--- src/rtl/rvfi_serial_pkg.sv ---
// Shared record layout and helpers for the RVFI order serializer.
// A slot record is {8 XLEN fields, rmask, wmask, header}; the header sits at bit 0.
package rvfi_serial_pkg;

  localparam int unsigned ORDER_W = 8;
  localparam int unsigned INSN_W  = 32;
  localparam int unsigned REG_W   = 5;
  localparam int unsigned HDR_W   = ORDER_W + INSN_W + 3 * REG_W + 1;
  localparam int unsigned NXFIELD = 8;

  typedef struct packed {
    logic [ORDER_W-1:0] order;
    logic [INSN_W-1:0]  insn;
    logic [REG_W-1:0]   rs1;
    logic [REG_W-1:0]   rs2;
    logic [REG_W-1:0]   rd;
    logic               trap;
  } rvfi_hdr_t;

  function automatic int unsigned rec_width(input int unsigned xlen);
    return HDR_W + NXFIELD * xlen + 2 * (xlen / 8);
  endfunction

  // Masks follow the header; XLEN fields start above both masks.
  function automatic int unsigned data_off(input int unsigned xlen);
    return HDR_W + 2 * (xlen / 8);
  endfunction

  function automatic logic [HDR_W-1:0] pack_hdr(
    input logic [ORDER_W-1:0] order,
    input logic [INSN_W-1:0]  insn,
    input logic [REG_W-1:0]   rs1,
    input logic [REG_W-1:0]   rs2,
    input logic [REG_W-1:0]   rd,
    input logic               trap
  );
    rvfi_hdr_t h;
    h.order = order;
    h.insn  = insn;
    h.rs1   = rs1;
    h.rs2   = rs2;
    h.rd    = rd;
    h.trap  = trap;
    return h;
  endfunction

  function automatic rvfi_hdr_t unpack_hdr(input logic [HDR_W-1:0] v);
    return rvfi_hdr_t'(v);
  endfunction

  // Modulo-256 distance of an order ahead of the expected one.
  function automatic logic [ORDER_W-1:0] win_dist(
    input logic [ORDER_W-1:0] order,
    input logic [ORDER_W-1:0] nxt
  );
    return order - nxt;
  endfunction

endpackage

--- src/rtl/rvfi_serial_slots.sv ---
// Reorder buffer storage: DEPTH records with NRET write ports, one read port
// and the occupancy vector. Writers guarantee distinct, unoccupied slots.
module rvfi_serial_slots
  import rvfi_serial_pkg::*;
#(
  parameter int unsigned NRET  = 1,
  parameter int unsigned DEPTH = 8,
  parameter int unsigned W     = 64
) (
  input  logic                            clk,
  input  logic                            resetn,
  input  logic [NRET-1:0]                 wr_en,
  input  logic [NRET*$clog2(DEPTH)-1:0]   wr_idx,
  input  logic [NRET*W-1:0]               wr_data,
  input  logic [$clog2(DEPTH)-1:0]        rd_idx,
  input  logic                            rd_clr,
  output logic [W-1:0]                    rd_data_c,
  output logic                            rd_occ_c,
  output logic [DEPTH-1:0]                occ,
  output logic [DEPTH-1:0]                occ_next_c
);

  localparam int unsigned IW = $clog2(DEPTH);

  logic [W-1:0]     mem_q [DEPTH];
  logic [DEPTH-1:0] set_c;
  logic [DEPTH-1:0] clr_c;

  always_comb begin
    set_c = '0;
    for (int c = 0; c < NRET; c++) begin
      if (wr_en[c]) set_c[wr_idx[c*IW +: IW]] = 1'b1;
    end
    clr_c      = rd_clr ? (DEPTH'(1) << rd_idx) : '0;
    occ_next_c = (occ & ~clr_c) | set_c;
  end

  always_ff @(posedge clk) begin
    if (!resetn) occ <= '0;
    else         occ <= occ_next_c;
  end

  // Slot contents need no reset: they are only read behind an occupied bit.
  always_ff @(posedge clk) begin
    for (int c = 0; c < NRET; c++) begin
      if (wr_en[c]) mem_q[wr_idx[c*IW +: IW]] <= wr_data[c*W +: W];
    end
  end

  assign rd_data_c = mem_q[rd_idx];
  assign rd_occ_c  = occ[rd_idx];

endmodule

--- src/rtl/rvfi_order_serializer.sv ---
// Reorders a multi-channel RVFI retirement stream by rvfi_order and replays it
// in program order, one instruction per cycle, on a single-channel bus.
`ifndef RISCV_FORMAL_NRET
`define RISCV_FORMAL_NRET 1
`endif
`ifndef RISCV_FORMAL_XLEN
`define RISCV_FORMAL_XLEN 32
`endif

module rvfi_order_serializer
  import rvfi_serial_pkg::*;
#(
  parameter int unsigned NRET  = `RISCV_FORMAL_NRET,
  parameter int unsigned XLEN  = `RISCV_FORMAL_XLEN,
  parameter int unsigned DEPTH = 8
) (
  input  logic                      clk,
  input  logic                      resetn,
  input  logic [NRET-1:0]           rvfi_valid,
  input  logic [NRET*8-1:0]         rvfi_order,
  input  logic [NRET*32-1:0]        rvfi_insn,
  input  logic [NRET*5-1:0]         rvfi_rs1,
  input  logic [NRET*5-1:0]         rvfi_rs2,
  input  logic [NRET*5-1:0]         rvfi_rd,
  input  logic [NRET-1:0]           rvfi_trap,
  input  logic [NRET*XLEN-1:0]      rvfi_pre_pc,
  input  logic [NRET*XLEN-1:0]      rvfi_pre_rs1,
  input  logic [NRET*XLEN-1:0]      rvfi_pre_rs2,
  input  logic [NRET*XLEN-1:0]      rvfi_post_pc,
  input  logic [NRET*XLEN-1:0]      rvfi_post_rd,
  input  logic [NRET*XLEN-1:0]      rvfi_mem_addr,
  input  logic [NRET*XLEN-1:0]      rvfi_mem_rdata,
  input  logic [NRET*XLEN-1:0]      rvfi_mem_wdata,
  input  logic [NRET*XLEN/8-1:0]    rvfi_mem_rmask,
  input  logic [NRET*XLEN/8-1:0]    rvfi_mem_wmask,
  output logic                      ser_valid,
  output logic [7:0]                ser_order,
  output logic [31:0]               ser_insn,
  output logic [4:0]                ser_rs1,
  output logic [4:0]                ser_rs2,
  output logic [4:0]                ser_rd,
  output logic                      ser_trap,
  output logic [XLEN-1:0]           ser_pre_pc,
  output logic [XLEN-1:0]           ser_pre_rs1,
  output logic [XLEN-1:0]           ser_pre_rs2,
  output logic [XLEN-1:0]           ser_post_pc,
  output logic [XLEN-1:0]           ser_post_rd,
  output logic [XLEN-1:0]           ser_mem_addr,
  output logic [XLEN-1:0]           ser_mem_rdata,
  output logic [XLEN-1:0]           ser_mem_wdata,
  output logic [XLEN/8-1:0]         ser_mem_rmask,
  output logic [XLEN/8-1:0]         ser_mem_wmask,
  output logic [$clog2(DEPTH):0]    pending,
  output logic                      err_window,
  output logic                      err_dup
);

  localparam int unsigned IW   = $clog2(DEPTH);
  localparam int unsigned PW   = IW + 1;
  localparam int unsigned MW   = XLEN / 8;
  localparam int unsigned W    = rec_width(XLEN);
  localparam int unsigned DOFF = data_off(XLEN);

  logic [7:0]         next_q;
  logic [W-1:0]       ser_q;
  logic [NRET-1:0]    wr_en_c;
  logic [NRET-1:0]    tgt_c;
  logic [NRET-1:0]    win_err_c;
  logic [NRET-1:0]    dup_err_c;
  logic [NRET*IW-1:0] wr_idx_c;
  logic [NRET*W-1:0]  wr_data_c;
  logic [7:0]         dist_c;
  logic [IW-1:0]      idx_c;
  logic               clash_c;
  logic [W-1:0]       rd_data_c;
  logic               rd_occ_c;
  logic [DEPTH-1:0]   occ;
  logic [DEPTH-1:0]   occ_next_c;
  rvfi_hdr_t          ser_hdr;

  for (genvar c = 0; c < NRET; c++) begin : g_pack
    assign wr_data_c[c*W +: W] = {
      rvfi_pre_pc[c*XLEN +: XLEN],   rvfi_pre_rs1[c*XLEN +: XLEN],
      rvfi_pre_rs2[c*XLEN +: XLEN],  rvfi_post_pc[c*XLEN +: XLEN],
      rvfi_post_rd[c*XLEN +: XLEN],  rvfi_mem_addr[c*XLEN +: XLEN],
      rvfi_mem_rdata[c*XLEN +: XLEN], rvfi_mem_wdata[c*XLEN +: XLEN],
      rvfi_mem_rmask[c*MW +: MW],    rvfi_mem_wmask[c*MW +: MW],
      pack_hdr(rvfi_order[c*8 +: 8], rvfi_insn[c*32 +: 32], rvfi_rs1[c*5 +: 5],
               rvfi_rs2[c*5 +: 5], rvfi_rd[c*5 +: 5], rvfi_trap[c])
    };
  end

  // Accept arbitration: window check first, then slot occupancy and
  // same-cycle collisions with any lower channel that targets a slot.
  always_comb begin
    wr_en_c   = '0;
    tgt_c     = '0;
    win_err_c = '0;
    dup_err_c = '0;
    wr_idx_c  = '0;
    dist_c    = '0;
    idx_c     = '0;
    clash_c   = 1'b0;
    for (int c = 0; c < NRET; c++) begin
      dist_c = win_dist(rvfi_order[c*8 +: 8], next_q);
      idx_c  = rvfi_order[c*8 +: IW];
      wr_idx_c[c*IW +: IW] = idx_c;
      clash_c = occ[idx_c];
      for (int k = 0; k < NRET; k++) begin
        if (k < c && tgt_c[k] && wr_idx_c[k*IW +: IW] == idx_c) clash_c = 1'b1;
      end
      if (resetn && rvfi_valid[c]) begin
        if (32'(dist_c) >= DEPTH) begin
          win_err_c[c] = 1'b1;
        end else begin
          tgt_c[c] = 1'b1;
          if (clash_c) dup_err_c[c] = 1'b1;
          else         wr_en_c[c]   = 1'b1;
        end
      end
    end
  end

  rvfi_serial_slots #(
    .NRET  (NRET),
    .DEPTH (DEPTH),
    .W     (W)
  ) u_slots (
    .clk        (clk),
    .resetn     (resetn),
    .wr_en      (wr_en_c),
    .wr_idx     (wr_idx_c),
    .wr_data    (wr_data_c),
    .rd_idx     (next_q[IW-1:0]),
    .rd_clr     (rd_occ_c && resetn),
    .rd_data_c  (rd_data_c),
    .rd_occ_c   (rd_occ_c),
    .occ        (occ),
    .occ_next_c (occ_next_c)
  );

  // Emit path, occupancy count and sticky error flags.
  always_ff @(posedge clk) begin
    if (!resetn) begin
      next_q     <= '0;
      ser_valid  <= 1'b0;
      ser_q      <= '0;
      pending    <= '0;
      err_window <= 1'b0;
      err_dup    <= 1'b0;
    end else begin
      if (rd_occ_c) begin
        ser_valid <= 1'b1;
        ser_q     <= rd_data_c;
        next_q    <= next_q + 8'd1;
      end else begin
        ser_valid <= 1'b0;
      end
      pending    <= PW'($countones(occ_next_c));
      err_window <= err_window | (|win_err_c);
      err_dup    <= err_dup | (|dup_err_c);
    end
  end

  assign ser_hdr       = unpack_hdr(ser_q[HDR_W-1:0]);
  assign ser_order     = ser_hdr.order;
  assign ser_insn      = ser_hdr.insn;
  assign ser_rs1       = ser_hdr.rs1;
  assign ser_rs2       = ser_hdr.rs2;
  assign ser_rd        = ser_hdr.rd;
  assign ser_trap      = ser_hdr.trap;
  assign ser_mem_wmask = ser_q[HDR_W +: MW];
  assign ser_mem_rmask = ser_q[HDR_W+MW +: MW];
  assign ser_mem_wdata = ser_q[DOFF +: XLEN];
  assign ser_mem_rdata = ser_q[DOFF+XLEN +: XLEN];
  assign ser_mem_addr  = ser_q[DOFF+2*XLEN +: XLEN];
  assign ser_post_rd   = ser_q[DOFF+3*XLEN +: XLEN];
  assign ser_post_pc   = ser_q[DOFF+4*XLEN +: XLEN];
  assign ser_pre_rs2   = ser_q[DOFF+5*XLEN +: XLEN];
  assign ser_pre_rs1   = ser_q[DOFF+6*XLEN +: XLEN];
  assign ser_pre_pc    = ser_q[DOFF+7*XLEN +: XLEN];

`ifdef RISCV_FORMAL
  logic seen_q;
  logic first_zero_c;

  always_ff @(posedge clk) begin
    if (!resetn)           seen_q <= 1'b0;
    else if (|rvfi_valid)  seen_q <= 1'b1;
  end

  always_comb begin
    first_zero_c = 1'b0;
    for (int c = 0; c < NRET; c++) begin
      if (rvfi_valid[c] && rvfi_order[c*8 +: 8] == 8'd0) first_zero_c = 1'b1;
    end
  end

  // Error flags are visible one cycle after the offending input.
  always_ff @(posedge clk) begin
    if (resetn && !seen_q && |rvfi_valid) assume (first_zero_c);
    if (resetn) assert (!err_window && !err_dup);
  end
`endif

endmodule

--- config.mk ---
export PLATFORM = asap7
export DESIGN_NAME = rvfi_order_serializer
export DESIGN_NICKNAME = d
export VERILOG_FILES = /design/src/rtl/rvfi_serial_pkg.sv /design/src/rtl/rvfi_serial_slots.sv /design/src/rtl/rvfi_order_serializer.sv
export SDC_FILE = /design/constraint.sdc
export NUM_CORES = 2
export LEC_CHECK = 0
export BUFFER_PORTS_ARGS = -buffer_cell BUFx4_ASAP7_75t_R
export CAP_MARGIN = 20
export CORE_ASPECT_RATIO = 1.2
export CORE_MARGIN = 1.5
export CORE_UTILIZATION = 31
export CORNER = WC
export DETAILED_ROUTE_END_ITERATION = 10
export MAX_ROUTING_LAYER = M5
export PLACE_DENSITY = 0.59
export SYNTH_ARGS = -nofsm -noshare
export SYNTH_HDL_FRONTEND = slang
export SYNTH_SLANG_ARGS = --single-unit
--- constraint.sdc ---
# times in ps, capacitances in fF
create_clock -name clk -period 2700 [get_ports clk]
set_clock_uncertainty 10 [all_clocks]
set_input_delay 405 -clock clk [delete_from_list [all_inputs] [get_ports clk]]
set_output_delay 405 -clock clk [all_outputs]
set_load 5 [all_outputs]
Word level (Yosys, flattened, before mapping)
Memory sizes are Yosys's and may differ from the RTL's. A register that Yosys moved wholly into a read port is not among the register bits.
Index checks and enable logic that the tools add are counted.
{"block": "classes", "add_sub_neg": 9, "order_cmp": 4, "n_shift": 1, "mux": 19, "bitwise": 5, "n_reduce_logical": 4}
{"op": "8-bit two-way mux", "n": 2}
{"op": "1-bit two-way mux", "n": 14}
{"op": "1-bit by 1-bit adder with 2-bit output", "n": 4}
{"op": "8-bit by 1-bit adder with 8-bit output (second input constant)", "n": 1}
{"op": "8-bit AND", "n": 1}
{"op": "8-bit by 4-bit >= comparator with 1-bit output (second input constant)", "n": 1}
{"op": "3-bit by 4-bit less-than comparator with 1-bit output (second input constant)", "n": 2}
{"op": "8-bit inverter", "n": 1}
{"op": "8-bit OR", "n": 1}
{"op": "1-bit by 3-bit left shift with 8-bit output (first input constant)", "n": 1}
{"op": "8-bit subtractor", "n": 1}
{"op": "2-bit by 2-bit adder with 3-bit output", "n": 2}
{"op": "1-bit binary-select mux with 3-bit select", "n": 2}
{"op": "3-bit by 3-bit adder with 4-bit output", "n": 1}
{"op": "1-bit demux with 3-bit select", "n": 1}
{"op": "3-bit by 1-bit >= comparator with 1-bit output (second input constant)", "n": 1}
{"op": "1-bit logical AND", "n": 3}
{"op": "1-bit OR", "n": 2}
{"op": "1-bit logical NOT", "n": 1}
{"block": "totals", "ff_bits": 23, "ram_bits": 2560, "in_bits": 323, "output_inout_bits": 327, "word_cells": 49, "memories": 1}
{"name": "u_slots.mem_q", "words": 8, "width": 320, "rd": 1, "rd_ports_with_merged_regs": 1, "wr": 1, "line_no": "rvfi_serial_slots.sv:25", "rtl": "logic [W-1:0] mem_q [DEPTH];"}

Depth between registers and ports, before layout
{"block": "logic_depth", "word_depth": 10, "ltp_mapped": 23, "mapped_depth_nobuf": 18}

Cells and area by module
Synthesis repeated with hierarchy kept, for this count alone.
{"block": "hier_totals", "cells_unflattened": 13954, "hier_area_um2": 1859.650}
{"mod": "rvfi_serial_slots", "n_inst": 1, "cells_each": 12112, "area_per_inst_um2": 1639.040, "seq_area_each_um2": 748.829}
{"mod": "rvfi_order_serializer", "n_inst": 1, "cells_each": 1842, "area_per_inst_um2": 220.610, "seq_area_each_um2": 97.686}

Worst setup path before layout
Ideal clock, no wire load.
{"block": "synth_path", "path_kind": "input -> register", "from": "input rvfi_order[5]", "to": "register pending[1]", "setup_ps": 28.2, "arrival_ps": 1376.2, "t_required_ps": 2661.8, "slack_ps": 1285.6, "cell_stages": 23, "n_path_buf": 5, "cell_sequence": "BUFx3 > BUFx2 > OAI22x1 > AO21x1 > OR3x1 > NAND3x1 > AOI21x1 > BUFx6f > NAND2x1 > BUFx3 > BUFx3 > NAND2x1 > FAx1 > INVx1 > FAx1 > INVx1 > FAx1 > XOR2x2 > XNOR2x2 > INVx1 > AND2x2 > AND3x1 > OR3x1"}
{"block": "synth_via", "elab_chain_cells": 9, "elab_cells_between_ends": 13, "classes_between": "8 x add/sub; 1 x order compare; 3 x mux; 1 x bitwise"}
{"item": "from (decl)", "line_no": "rvfi_order_serializer.sv:20", "rtl": "input logic [NRET*8-1:0] rvfi_order,"}
{"item": "8-bit subtractor", "line_no": "rvfi_serial_pkg.sv:56", "rtl": "return order - nxt;"}
{"item": "8-bit by 4-bit >= comparator with 1-bit output", "line_no": "rvfi_order_serializer.sv:113", "rtl": "if (32'(dist_c) >= DEPTH) begin"}
{"item": "1-bit two-way mux", "line_no": "rvfi_order_serializer.sv:113"}
{"item": "1-bit two-way mux", "line_no": "rvfi_order_serializer.sv:112", "rtl": "if (resetn && rvfi_valid[c]) begin"}
{"item": "8-bit two-way mux", "line_no": "rvfi_serial_slots.sv:32", "rtl": "if (wr_en[c]) set_c[wr_idx[c*IW +: IW]] = 1'b1;"}
{"item": "8-bit OR", "line_no": "rvfi_serial_slots.sv:35", "rtl": "occ_next_c = (occ & ~clr_c) | set_c;"}
{"item": "named net occ_next_c[1]", "line_no": "rvfi_order_serializer.sv:78", "rtl": "logic [DEPTH-1:0] occ_next_c;"}
{"item": "1-bit by 1-bit adder with 2-bit output (implied by the code)", "line_no": "rvfi_order_serializer.sv:159", "rtl": "pending <= PW'($countones(occ_next_c));"}
{"item": "2-bit by 2-bit adder with 3-bit output (implied by the code)", "line_no": "rvfi_order_serializer.sv:159"}
{"item": "3-bit by 3-bit adder with 4-bit output (implied by the code)", "line_no": "rvfi_order_serializer.sv:159"}
{"item": "to (signal assigned)", "line_no": "rvfi_order_serializer.sv:159"}
{"item": "to (decl)", "line_no": "rvfi_order_serializer.sv:53", "rtl": "output logic [$clog2(DEPTH):0] pending,"}
The timed path passes the listed nets, and every way through them passes these cells.
A chain may end at the register's enable or synchronous reset.

Worst setup path after layout
{"block": "layout_path", "from": "register next_q[1]", "to": "register pending[2]"}
{"block": "layout_via", "elab_chain_cells": 10, "elab_cells_between_ends": 20, "classes_between": "8 x add/sub; 1 x order compare; 1 x shift; 6 x mux; 3 x bitwise; 1 x reduce/logical"}
{"item": "from (decl)", "line_no": "rvfi_order_serializer.sv:64", "rtl": "logic [7:0] next_q;"}
{"item": "from (signal assigned)", "line_no": "rvfi_order_serializer.sv:155", "rtl": "next_q <= next_q + 8'd1;"}
{"item": "parallel branches: the longest is 6 deep, another holds 8-bit subtractor"}
{"item": "8-bit OR (*)", "line_no": "rvfi_serial_slots.sv:35"}
{"item": "named net occ_next_c[3]", "line_no": "rvfi_order_serializer.sv:78"}
{"item": "1-bit by 1-bit adder with 2-bit output (implied by the code) (*)", "line_no": "rvfi_order_serializer.sv:159"}
{"item": "2-bit by 2-bit adder with 3-bit output (implied by the code) (*)", "line_no": "rvfi_order_serializer.sv:159"}
{"item": "3-bit by 3-bit adder with 4-bit output (implied by the code) (*)", "line_no": "rvfi_order_serializer.sv:159"}
Mark *: on every way through the listed nets, which the timed path passes. The select of a mux whose other input is x is not followed.

==> flow_summary.toml <==
[outcome]
status = "finished, final reports clean"

[floorplanning]
die_h_um = 89.61
floorplan.initialDensity = 0.3109
die_w_um = 75.17
coreArea_sq_um = 6233
io_pins = 650
rows = 320
die-area_sq_um = 6736

[logic_synthesis]
synthAdderAreaFrac = 0.0003160
synth_xor_area_frac = 0.001001
synthSimpleGateAreaFrac = 0.1733
synth.yosys.seq_area_share = 0.4369
synth_compound_area_frac = 0.2891
synth-main-ff-cell = "DFFHQNx1"
postSynthCellCount = 15490
synth_top_area_frac = 0.4369
yosys_warnings = 1
synth_fp_nets = 15810
yosys.area.top_type = "DFFHQNx1"
syn_area_sq_um = 1938
yosys-top-cells-area = "DFFHQNx1 44%, NAND2x1 12%, OA21x2 11%, AO21x1 9.6%, OA211x2 7.7%"
synth-seq-cells = 2903
syn_area_per_cell_sq_um = 0.1251
synth_comb_area_leader = "compound AO/OA/AOI/OAI gates"
synth_cell_types = 40
async_flop_share = 0
synth_most_common_cell = "DFFHQNx1"
synthTopCellsByCount = "2903 x DFFHQNx1, 2636 x NAND2x1, 2161 x OA21x2"

[layout]
seq_area_sq_um = 846.6
nets = 15360
diodes = 0
syn_to_final_growth_pct = 5.083
n_fill_cell = 28090
multi_input_comb_area_sq_um = 898.9
drive_gt1_frac = 0.3114

[timing]
period_needed_ps = 1460
setup_viol = 0
worst_slack_ps = 1240
max_freq_mhz = 684.8
tightest_slew_ps = 284.7
setup_tns_ps = 0
hold_viol_final = 0
slew_headroom = 0.1103
period_share = 0.5408
rsz0062_at_grt = "no"
drv_slew = 0

[critical_path]
crit_slowest_cell = "DFFHQNx3"
worstPathRequired_ps = 2842
path_cells = "BUFx5 > OAI22x1 > OAI21x1 > AO22x1 > XNOR2x2 > AND4x2 > NAND2x2 > NAND2x1 > FAx1 > INVx1 > FAx1 > INVx1 > FAx1 > NOR2x1 > AND3x1 > AND3x1 > OR3x1"
crit_buf_inv = 3
setup.worst_path.class = "flip-flop to flip-flop"
cpMostUsedCell = "FAx1"
slowest_delay_ps = 170
worstSetupEndpointType = "flip-flop"
startpoint_type = "flip-flop"
arrival_ps = 1602
crit_fanout = 83
critPathTopFamily = "simple AND/OR/NAND/NOR gates"

[global_route]
grt_pass1_vias = 113500
grt_max_degree = 99
grt_pass1_wl_mm = 69.04
grt-ovfl-total = 0
grt_usage = 0.1053

[detailed_routing]
wirelength_mm = 47.40
wire_per_inst_um = 2.939
vias = 127800
drt_iter0_markers = 2701
dr.pass1.iters = 7
via_per_inst = 7.923
antenna_left = 0
drcViolationCount = 0

[clocking]
clkSinkCount = 2903
cts.path.max_buffers = 4
clockRootBuffer = "BUFx24"
cts_made_buffers = 170
clk_latency_ps = 179
post-cts-setup-buffer-count = 0
clkTransAtPathRegs_ps = 22
cts_tree = "done"
ctsHoldBuffers = 0
cts-htree-levels = 4
cts-resized-gates = 0

[placed_design]
hpwl_mm = 28.88
place_ws_ps = 1059
io_buffers = 649
gp_congestion = 0.5893

[power_and_ir_drop]
seqPwrFrac = 0.496
p_int_w = 0.001680
vdd_ir_drop_max_uv = 645.8
power_switching_w = 0.0004301
clkPwrFrac = 0.451
share_comb_of_total_power = 0.053
powerDensity_nw_per_um2 = 1051
p_sw_frac = 0.2009
p_leak_nw = 30280

[job]
max_cap_violations = 0

[hold_path]
hold_class = "flip-flop to flip-flop"
[worst paths after layout]
path	from	endpoint	slack [ps]	depth (start not counted)
worst min register to register	u_slots.mem_q[5][48]$_DFFE_PP_	u_slots.mem_q[5][48]$_DFFE_PP_	69	1
worst min-delay path	u_slots.mem_q[5][48]$_DFFE_PP_	u_slots.mem_q[5][48]$_DFFE_PP_	69	1
worst max register to register	next_q[1]$_SDFFE_PN0P_	pending[2]$_SDFF_PN0_	1240	17
worst max-delay path	next_q[1]$_SDFFE_PN0P_	pending[2]$_SDFF_PN0_	1240	17
[cells by family after synthesis]
kind of cell / count (synthesis)
compound gates: 5598
flops: 2903
buf+inv: 3143
fa+ha+maj: 3
simple gates: 3826
xor+xnor: 12
[power by group through the flow]
stage	Clock (W)	Sequential, W	Combinational, W
global placement	0	0.00110	0.000112
global route	0.00101	0.00106	0.000118
detailed placement	0	0.00110	0.000112
floorplan	0	0.00109	0.0000854
finish	0.000966	0.00106	0.000112
CTS	0.000977	0.00106	0.000113
[through the flow]
step | total power (W) | hold slack (ps) | cell area [sq um] | utilization | instances
floorplan | 0.001180 | 66.28 | 1938 | - | 15490
global placement | 0.001208 | 68.17 | 1936 | 0.3106 | 15820
detailed placement | 0.001208 | 68.77 | 1937 | 0.3107 | 15820
CTS | 0.002153 | 69.48 | 2035 | 0.3265 | 16130
global route | 0.002188 | 69.86 | 2036 | 0.3267 | 16130
finish | 0.002141 | 69.20 | 2036 | 0.3267 | 16130
[placed cells by master (no fill, tap or decap), types with 31 or more instances in the layout]
cell type  count
DFFHQNx1    2900
NAND2x1     2633
OA21x2      2161
AO21x1      2126
INVx1       1623
OA211x2     1285
NOR2x1       904
BUFx4        648
BUFx24       180
OR3x1        137
BUFx5        113
AND3x1        78
BUFx3         74
BUFx2         57
AND2x2        31
[layout make-up]
| type | count | share of cell area |
|---|---|---|
| flip-flops and latches | 2903 | 0.4158 |
| inverters | 1625 | 0.03495 |
| repair buffers | 895 | 0.04595 |
| multi-input cells | 9439 | 0.4415 |
| clock buffers | 259 | 0.04363 |
| clock inverters | 47 | 0.004468 |
| well taps | 962 | 0.01378 |
[routing by layer]
layer	up-vias	share of wire	routed length (um)	global-route usage
M7	-	0	0	-
M6	0	0	0	-
M5	0	0.029	1393	0.01545
M4	715	0.071	3378	0.01795
M3	4771	0.48	22800	0.1665
M2	72590	0.42	19830	0.1932
M1	49710	-	-	-
[sequential cells by signal, summed over array words and instances, names as in the netlist]
signal         cells
ser_q            320
u_slots.occ        8
next_q             8
u_slots.mem_q   2560
err_dup            1
err_window         1
ser_valid          1
pending            4
(Power assumes the default switching activity.)
